[src/rtl/sys_ctrl_pkg.sv]
`timescale 1ns/1ps
`default_nettype none
// ============================================================================
//  Module   : sys_ctrl_pkg
//  Brief    : Shared constants for the system command sequencer: command
//             opcodes, FSM state encoding and reserved ALU operand addresses.
//  Revision : 1.0 - initial release
// ============================================================================
package sys_ctrl_pkg;

    // Framed command opcodes recognised in IDLE
    localparam logic [7:0] CMD_WR      = 8'hAA;
    localparam logic [7:0] CMD_RD      = 8'hBB;
    localparam logic [7:0] CMD_ALU_OP  = 8'hCC;
    localparam logic [7:0] CMD_ALU_NOP = 8'hDD;

    // Sequencer state encoding
    localparam int STATE_WIDTH = 4;
    localparam logic [STATE_WIDTH-1:0] ST_IDLE     = 4'd0;
    localparam logic [STATE_WIDTH-1:0] ST_WR_ADDR  = 4'd1;
    localparam logic [STATE_WIDTH-1:0] ST_WR_DATA  = 4'd2;
    localparam logic [STATE_WIDTH-1:0] ST_RD_ADDR  = 4'd3;
    localparam logic [STATE_WIDTH-1:0] ST_RD_WAIT  = 4'd4;
    localparam logic [STATE_WIDTH-1:0] ST_RD_TX    = 4'd5;
    localparam logic [STATE_WIDTH-1:0] ST_OPA      = 4'd6;
    localparam logic [STATE_WIDTH-1:0] ST_OPB      = 4'd7;
    localparam logic [STATE_WIDTH-1:0] ST_FUN      = 4'd8;
    localparam logic [STATE_WIDTH-1:0] ST_ALU_WAIT = 4'd9;
    localparam logic [STATE_WIDTH-1:0] ST_TX_LO    = 4'd10;
    localparam logic [STATE_WIDTH-1:0] ST_TX_HI    = 4'd11;

    // Register-file locations reserved for the ALU operands
    localparam logic [3:0] ADDR_OPA = 4'h0;
    localparam logic [3:0] ADDR_OPB = 4'h1;

endpackage
`default_nettype wire

[src/rtl/sys_ctrl.sv]
`timescale 1ns/1ps
`default_nettype none
// ============================================================================
//  Module   : sys_ctrl
//  Brief    : Command sequencer between UART RX, register file, ALU and TX
//             FIFO. Parses framed byte commands, issues register writes and
//             reads, launches ALU operations and returns results to TX.
//  Revision : 1.0 - initial release
// ============================================================================
module sys_ctrl
    import sys_ctrl_pkg::*;
#(
    parameter int DATA_WIDTH    = 8,
    parameter int ADDR_WIDTH    = 4,
    parameter int ALU_OUT_WIDTH = 16,
    parameter int FUN_WIDTH     = 4
) (
    input  logic                     CLK,
    input  logic                     RST,
    input  logic [DATA_WIDTH-1:0]    RX_P_DATA,
    input  logic                     RX_D_VLD,
    input  logic [DATA_WIDTH-1:0]    RdData,
    input  logic                     RdData_Valid,
    input  logic [ALU_OUT_WIDTH-1:0] ALU_OUT,
    input  logic                     OUT_Valid,
    input  logic                     FIFO_FULL,
    output logic [ADDR_WIDTH-1:0]    Address,
    output logic [DATA_WIDTH-1:0]    WrData,
    output logic                     WrEn,
    output logic                     RdEn,
    output logic [FUN_WIDTH-1:0]     ALU_FUN,
    output logic                     ALU_EN,
    output logic                     CLK_EN,
    output logic [DATA_WIDTH-1:0]    TX_P_DATA,
    output logic                     TX_D_VLD
);

    logic [STATE_WIDTH-1:0]   state;
    logic [STATE_WIDTH-1:0]   next_state;

    // Captured read data and ALU result, held until pushed to TX
    logic [DATA_WIDTH-1:0]    rd_capture;
    logic [ALU_OUT_WIDTH-1:0] alu_result;

    // Next values of the registered outputs
    logic [ADDR_WIDTH-1:0]    next_address;
    logic [DATA_WIDTH-1:0]    next_wr_data;
    logic                     next_wr_en;
    logic                     next_rd_en;
    logic [FUN_WIDTH-1:0]     next_alu_fun;
    logic                     next_alu_en;
    logic                     next_clk_en;
    logic [DATA_WIDTH-1:0]    next_tx_data;
    logic                     next_tx_vld;

    // State register
    always_ff @(posedge CLK or negedge RST) begin
        if (!RST) begin
            state <= ST_IDLE;
        end else begin
            state <= next_state;
        end
    end

    // Next-state decode; bytes arriving in wait/transmit states are ignored
    always_comb begin
        next_state = state;
        case (state)
            ST_IDLE: begin
                if (RX_D_VLD) begin
                    if (RX_P_DATA == DATA_WIDTH'(CMD_WR)) begin
                        next_state = ST_WR_ADDR;
                    end else if (RX_P_DATA == DATA_WIDTH'(CMD_RD)) begin
                        next_state = ST_RD_ADDR;
                    end else if (RX_P_DATA == DATA_WIDTH'(CMD_ALU_OP)) begin
                        next_state = ST_OPA;
                    end else if (RX_P_DATA == DATA_WIDTH'(CMD_ALU_NOP)) begin
                        next_state = ST_FUN;
                    end
                end
            end
            ST_WR_ADDR:  if (RX_D_VLD)     next_state = ST_WR_DATA;
            ST_WR_DATA:  if (RX_D_VLD)     next_state = ST_IDLE;
            ST_RD_ADDR:  if (RX_D_VLD)     next_state = ST_RD_WAIT;
            ST_RD_WAIT:  if (RdData_Valid) next_state = ST_RD_TX;
            ST_RD_TX:    if (!FIFO_FULL)   next_state = ST_IDLE;
            ST_OPA:      if (RX_D_VLD)     next_state = ST_OPB;
            ST_OPB:      if (RX_D_VLD)     next_state = ST_FUN;
            ST_FUN:      if (RX_D_VLD)     next_state = ST_ALU_WAIT;
            ST_ALU_WAIT: if (OUT_Valid)    next_state = ST_TX_LO;
            ST_TX_LO:    if (!FIFO_FULL)   next_state = ST_TX_HI;
            ST_TX_HI:    if (!FIFO_FULL)   next_state = ST_IDLE;
            default:                       next_state = ST_IDLE;
        endcase
    end

    // Output decode: strobes default low, data/address/function hold
    always_comb begin
        next_address = Address;
        next_wr_data = WrData;
        next_wr_en   = 1'b0;
        next_rd_en   = 1'b0;
        next_alu_fun = ALU_FUN;
        next_alu_en  = 1'b0;
        next_tx_data = TX_P_DATA;
        next_tx_vld  = 1'b0;
        case (state)
            ST_WR_ADDR: begin
                if (RX_D_VLD) begin
                    next_address = RX_P_DATA[ADDR_WIDTH-1:0];
                end
            end
            ST_WR_DATA: begin
                if (RX_D_VLD) begin
                    next_wr_data = RX_P_DATA;
                    next_wr_en   = 1'b1;
                end
            end
            ST_RD_ADDR: begin
                if (RX_D_VLD) begin
                    next_address = RX_P_DATA[ADDR_WIDTH-1:0];
                    next_rd_en   = 1'b1;
                end
            end
            ST_RD_TX: begin
                if (!FIFO_FULL) begin
                    next_tx_data = rd_capture;
                    next_tx_vld  = 1'b1;
                end
            end
            ST_OPA: begin
                if (RX_D_VLD) begin
                    next_address = ADDR_WIDTH'(ADDR_OPA);
                    next_wr_data = RX_P_DATA;
                    next_wr_en   = 1'b1;
                end
            end
            ST_OPB: begin
                if (RX_D_VLD) begin
                    next_address = ADDR_WIDTH'(ADDR_OPB);
                    next_wr_data = RX_P_DATA;
                    next_wr_en   = 1'b1;
                end
            end
            ST_FUN: begin
                if (RX_D_VLD) begin
                    next_alu_fun = RX_P_DATA[FUN_WIDTH-1:0];
                    next_alu_en  = 1'b1;
                end
            end
            ST_TX_LO: begin
                if (!FIFO_FULL) begin
                    next_tx_data = alu_result[DATA_WIDTH-1:0];
                    next_tx_vld  = 1'b1;
                end
            end
            ST_TX_HI: begin
                if (!FIFO_FULL) begin
                    next_tx_data = alu_result[ALU_OUT_WIDTH-1:DATA_WIDTH];
                    next_tx_vld  = 1'b1;
                end
            end
            default: begin
                next_tx_vld = 1'b0;
            end
        endcase
        // ALU clock runs for every cycle spent in FUN or ALU_WAIT
        next_clk_en = (next_state == ST_FUN) || (next_state == ST_ALU_WAIT);
    end

    // Output registers
    always_ff @(posedge CLK or negedge RST) begin
        if (!RST) begin
            Address   <= '0;
            WrData    <= '0;
            WrEn      <= 1'b0;
            RdEn      <= 1'b0;
            ALU_FUN   <= '0;
            ALU_EN    <= 1'b0;
            CLK_EN    <= 1'b0;
            TX_P_DATA <= '0;
            TX_D_VLD  <= 1'b0;
        end else begin
            Address   <= next_address;
            WrData    <= next_wr_data;
            WrEn      <= next_wr_en;
            RdEn      <= next_rd_en;
            ALU_FUN   <= next_alu_fun;
            ALU_EN    <= next_alu_en;
            CLK_EN    <= next_clk_en;
            TX_P_DATA <= next_tx_data;
            TX_D_VLD  <= next_tx_vld;
        end
    end

    // Capture returned read data and ALU result while waiting for them
    always_ff @(posedge CLK or negedge RST) begin
        if (!RST) begin
            rd_capture <= '0;
            alu_result <= '0;
        end else begin
            if ((state == ST_RD_WAIT) && RdData_Valid) begin
                rd_capture <= RdData;
            end
            if ((state == ST_ALU_WAIT) && OUT_Valid) begin
                alu_result <= ALU_OUT;
            end
        end
    end

endmodule
`default_nettype wire

[config.mk]
export PLATFORM = ihp-sg13g2
export DESIGN_NAME = sys_ctrl
export DESIGN_NICKNAME = d
export VERILOG_FILES = /design/src/rtl/sys_ctrl_pkg.sv /design/src/rtl/sys_ctrl.sv
export SDC_FILE = /design/constraint.sdc
export NUM_CORES = 1
export LEC_CHECK = 0
export BUFFER_PORTS_ARGS = -buffer_cell sg13g2_buf_2
export CAP_MARGIN = 0
export CELL_PAD_IN_SITES_DETAIL_PLACEMENT = 1
export CELL_PAD_IN_SITES_GLOBAL_PLACEMENT = 2
export CORE_UTILIZATION = 38
export DETAILED_ROUTE_END_ITERATION = 10
export GPL_TIMING_DRIVEN = 0
export PLACE_DENSITY_LB_ADDON = 0.1
export SYNTH_ARGS = -nofsm -noshare
export SYNTH_HDL_FRONTEND = slang
export SYNTH_SLANG_ARGS = --single-unit
[constraint.sdc]
create_clock -name CLK -period 1.3 [get_ports CLK]
set_clock_uncertainty 0.1 [all_clocks]
set_input_delay 0.195 -clock CLK [delete_from_list [all_inputs] [get_ports CLK]]
set_output_delay 0.195 -clock CLK [all_outputs]
set_load 0.03 [all_outputs]
==> flow_summary.toml, run 1 <==
[cells_and_area]
fin_util = 0.557
areaGrowthSynthToFinish_pct = 41.6
nNetsFinal = 398
diodes = 0
fin_cells = 365
drive_above_1_share = 0.323

[floorplanning]
die_y_um = 148
io_pins = 67
core_area_um2 = 12400
die_area_um2 = 21900
taps = 0
rows = 29
initial_core_util = 0.393
chipWidth_um = 148

[timing]
fmax_ghz = 0.778
tns_ns = 0
drv_slew = 0
worst_slew_pin_slew_ns = 0.240
drv_fanout = 1
fin_hold_ws_ns = 0.0118
hold_viol = 0
fin_crit_sh = 0.988
rsz0062_at_grt = "true"
slew_headroom = 0.904
finalSetupViolations = 0
period_needed_ns = 1.28

[outcome]
violations = "max-fanout violations"
status = "finished, violations left"

[worst_setup_path]
crit_fanout = 8
cp.arrival_ns = 1.36
cp-end-kind = "flop"
cp_slowest_cell = "dfrbpq_2"
cp_num_buf_inv = 2
crit_top_cell = "buf_16"
critical_path.top_delay_family = "simple AND/OR/NAND/NOR gates"
max_stage_delay_ns = 0.20
startpoint_type = "flop"
path_class = "reg -> reg"
required_ns = 1.38
path_cells = "buf_16 -> buf_16 -> or2_2 -> nor4_2 -> nand4_1 -> a221oi_1"
cp.depth = 6
r2r_cells = 6

[hold_path]
hold_path.class = "in -> reg"
min_path_cells = 2

[global_routing]
grt_use_total = 0.0711
antenna_found_initial = 0
grt_pass1_wl_mm = 16.9
grt_max_degree = 17
overflow = 0
grt_pass1_vias = 2436

[power_and_ir_drop]
ir_worst_vdd_mv = 9.11
leakagePower_nw = 372
powerDensity_nw_per_um2 = 1080

[routing]
routedWlPerCell_um = 30.4
viasPerCell = 5.84
drc = 0
wl_mm = 11.1
drtAntennaViolNets = 0
vias = 2130
firstDrtPassIters = 4
drt_iter0_drc = 107

[cts]
cts_buffers = 17
path_clk_slew_ns = 0.03
clkSinkCount = 57
clock_latency_ns = 0.33
clk_path_buf_depth = 2
clockRootBuffer = "buf_4"
cts_max_level = 4
cts_tree = "built"

[synth]
ys_ff_latch = 57
synth_ff_type = "dfrbpq_1"
synth_warnings = 1
synth_top_area_share = 0.574
synthTopCellsByArea = "dfrbpq_1 (57%), mux2_1 (22%), a221oi_1 (1.8%), nand2b_1 (1.7%), o21ai_1 (1.5%)"
syn_nets = 247
synth_area_per_cell_um2 = 23.3
synth-seq-area-share = 0.574
yosysTopAreaCell = "dfrbpq_1"
synth_cell_types = 30
synth_most_common_cell = "mux2_1"
yosys-top-cells-count = "mux2_1 (60), dfrbpq_1 (57), nand2b_1 (9)"
synthesis.area_um2 = 4860
synthCells = 209

[placement]
place_inst = 294
place_hpwl_mm = 7.82
gp_congestion = 0.478
port_buffers = 66

[job]
max-cap-violations = 0
## layout by cell type, fill, tap and decap left out, drive strengths merged, types with 6 or more instances in the layout
master       Yosys  routed
nor2             8       8
buf              9     128
mux2            60      60
dlygate4sd3      0      30
inv              6      13
nand3            7       7
a221oi           6       6
nand2b           9       9
o21ai            8       8
dfrbpq          57      57
## metal layers
| layer | wire length (um) | share of wire | vias to the layer above | global-route usage |
|---|---|---|---|---|
| Metal2 | 5820 | 0.52 | 1007 | 0.164 |
| Metal3 | 5220 | 0.47 | 10 | 0.124 |
| Metal1 | - | - | 1113 | - |
| Metal4 | 60 | 0.0054 | 0 | 0 |
| Metal5 | 0 | 0 | - | 0 |
## worst paths after layout
path	from	end	slack, ns
worst max-delay path	state[1]	CLK_EN	0.02
min in group asynchronous	RST	WrData[2]	0.19
worst max register to register	state[1]	CLK_EN	0.02
worst min-delay path	RX_P_DATA[3]	ALU_FUN[3]	0.01
worst min register to register	alu_result[12]	alu_result[12]	0.22
max in group asynchronous	RST	WrData[0]	0.36
## kinds of logic after synthesis
family	share of synthesized area
mux	0.224
flops	0.574
simple gates	0.0962
compound gates	0.0637
buf+inv	0.0392
xor+xnor	0.00298
## where the power goes
| part | switching [mW] | internal [mW] | total [mW] |
|---|---|---|---|
| Sequential | 0.242 | 3.37 | 3.61 |
| Clock | 0.539 | 0.941 | 1.48 |
| Combinational | 1.09 | 1.23 | 2.32 |
| Total | 1.87 | 5.54 | 7.41 |
## registers in the layout, indices dropped and copies added, names as in the netlist
register    count
TX_P_DATA       8
Address         4
alu_result     16
CLK_EN          1
state           4
ALU_EN          1
ALU_FUN         4
WrData          8
TX_D_VLD        1
rd_capture      8
WrEn            1
RdEn            1
## final cells by class
| class | instances | area [um^2] |
|---|---|---|
| Inverter | 6 | 34.5 |
| Clock inverter | 7 | 38.1 |
| Buffer | 7 | 116 |
| Clock buffer | 17 | 392 |
| Fill cell | 755 | 5480 |
| Timing Repair Buffer | 134 | 1620 |
| Multi-Input combinational cell | 137 | 1890 |
| Sequential cell | 57 | 2800 |
## metrics by stage
stage / worst slack, ns / instance area [um^2] / total power [mW]
after floorplan: 0.173 / 4860 / 4.96
after global placement: -0.0854 / 5460 / 5.58
after detailed placement: -0.730 / 5600 / 5.66
after CTS: 0.000382 / 6790 / 7.34
after global routing: -0.0594 / 6890 / 7.77
final: 0.0153 / 6890 / 7.41
## what timing repair did
item,CTS,global route
setup buffers,8,11
gates resized for setup,33,11
pin swaps,6,8
setup endpoints to repair,53,34
hold buffers,29,1
hold endpoints to repair,29,1
Note: power is estimated with default switching activity, not from simulation.
==> run 2: changes to the inputs <==
==> constraint.sdc (replaced) <==
create_clock -name CLK -period 1.3 [get_ports CLK]
set_clock_uncertainty 0.1 [all_clocks]
set_input_delay 0.26 -clock CLK [delete_from_list [all_inputs] [get_ports CLK]]
set_output_delay 0.26 -clock CLK [all_outputs]
set_load 0.03 [all_outputs]
==> run 2 against run 1 <==
- worst setup slack worse by 0.015 ns
- highest routed layer unchanged
- largest power group unchanged
- non-clock buffer count down 18
- utilization down 2.4 points
- die area unchanged
- largest cell class unchanged
- the run still ends with max-fanout violations unresolved
==> flow_summary.toml, run 2 (synthesis gave the netlist of run 1 again) <==
[timing]
finalSetupViolations = 0
worst_slew_pin_slew_ns = 0.242
period_needed_ns = 1.30
fmax_ghz = 0.770
hold_viol = 0
slew_headroom = 0.903
drv_fanout = 1
fin_hold_ws_ns = 0.0197
fin_crit_sh = 0.999
drv_slew = 0
rsz0062_at_grt = "true"

[worst_setup_path]
crit_top_cell = "buf_16"
required_ns = 1.37
max_stage_delay_ns = 0.21
cp-end-kind = "flop"
path_class = "reg -> reg"
cp.arrival_ns = 1.37
crit_fanout = 8
startpoint_type = "flop"
path_cells = "buf_16 -> buf_16 -> or2_2 -> nor4_2 -> nand4_1 -> a221oi_1"
cp_slowest_cell = "a221oi_1"

[global_routing]
grt_pass1_vias = 2300
grt_use_total = 0.0684
grt_pass1_wl_mm = 16.1
antenna_found_initial = 0
overflow = 0
grt_max_degree = 17

[cts]
path_clk_slew_ns = 0.03
clockRootBuffer = "buf_4"
clock_latency_ns = 0.33
cts_max_level = 4
clk_path_buf_depth = 2
cts_tree = "built"
clkSinkCount = 57
cts_buffers = 17

[hold_path]
hold_path.class = "in -> reg"

[cells_and_area]
top_register = "alu_result"
layout_commonest_cell = "buf_2"
diodes = 0
fin_cells = 347
fin_util = 0.533
final_cell_mix = "buf_2 (74), mux2_1 (60), dfrbpq_1 (55)"
largest_register_ffs = 16
nFillCells = 774
drive_above_1_share = 0.340
nNetsFinal = 380
areaGrowthSynthToFinish_pct = 35.6

[outcome]
violations = "max-fanout violations"
status = "finished, violations left"

[placement]
place_inst = 294
gp_congestion = 0.478
port_buffers = 66
place_hpwl_mm = 7.82

[power_and_ir_drop]
ir_worst_vdd_mv = 9.61
leakagePower_nw = 386
powerDensity_nw_per_um2 = 1120

[floorplanning]
taps = 0
chipWidth_um = 148
core_area_um2 = 12400
rows = 29
initial_core_util = 0.393
io_pins = 67
die_y_um = 148
die_area_um2 = 21900

[routing]
firstDrtPassIters = 4
wl_mm = 10.9
viasPerCell = 5.91
routedWlPerCell_um = 31.3
drtAntennaViolNets = 0
drc = 0
vias = 2050
drt_iter0_drc = 99

[job]
max-cap-violations = 0
==> run 2: layout make-up <==
type,count,area (um^2),area share
Sequential cell,57,2800,0.424
Clock inverter,7,38.1,0.00578
Multi-Input combinational cell,137,1890,0.287
Timing Repair Buffer,116,1330,0.201
Inverter,6,34.5,0.00523
Buffer,7,116,0.0176
Clock buffer,17,392,0.0594
==> run 2: timing repair <==
item / in CTS / in global routing
hold buffers: 0 / 12
setup endpoints to repair: 53 / 34
setup buffers: 8 / 11
gates resized for setup: 33 / 11
endpoints found under the hold margin: 0 / 12
pin swaps: 6 / 8
==> run 2: through the flow <==
step	worst slack, ns	setup TNS [ns]	instance area [um^2]	power, mW
global route	-0.0594	-0.376	6600	7.73
CTS	0.000382	0	6310	7.29
finish	0.000657	0	6600	7.37
floorplan	0.173	0	4860	4.96
detailed placement	-0.730	-16.47	5600	5.66
global placement	-0.0854	-1.78	5460	5.58
==> run 2: worst paths after layout <==
check	startpoint	to	slack, ns	depth (start not counted)
worst max-delay path	state[1]	CLK_EN	0.0007	6
max in group asynchronous	RST	WrData[0]	0.29	4
worst max register to register	state[1]	CLK_EN	0.0007	6
worst min-delay path	RdData[1]	rd_capture[1]	0.02	2
worst min register to register	alu_result[0]	alu_result[0]	0.22	1
min in group asynchronous	RST	WrData[2]	0.25	2
==> run 2: critical path: cells and delay by family, from the launching register on <==
kind,cells,cell delay (ns)
AO/OA/AOI/OAI,1,0.21
AND/OR/NAND/NOR,3,0.49
buffers and inverters,2,0.15
flip-flops,1,0.20
==> run 2: power by group <==
| part | switching [mW] | total, mW | internal [mW] |
|---|---|---|---|
| registers | 0.242 | 3.61 | 3.37 |
| clock network | 0.540 | 1.48 | 0.941 |
| logic | 1.08 | 2.28 | 1.20 |
==> run 2: per-layer routing <==
layer	wire length (um)	vias up	global-route usage
Metal1	-	1076	-
Metal5	0	-	0
Metal3	5150	8	0.121
Metal4	30	0	0
Metal2	5690	966	0.156
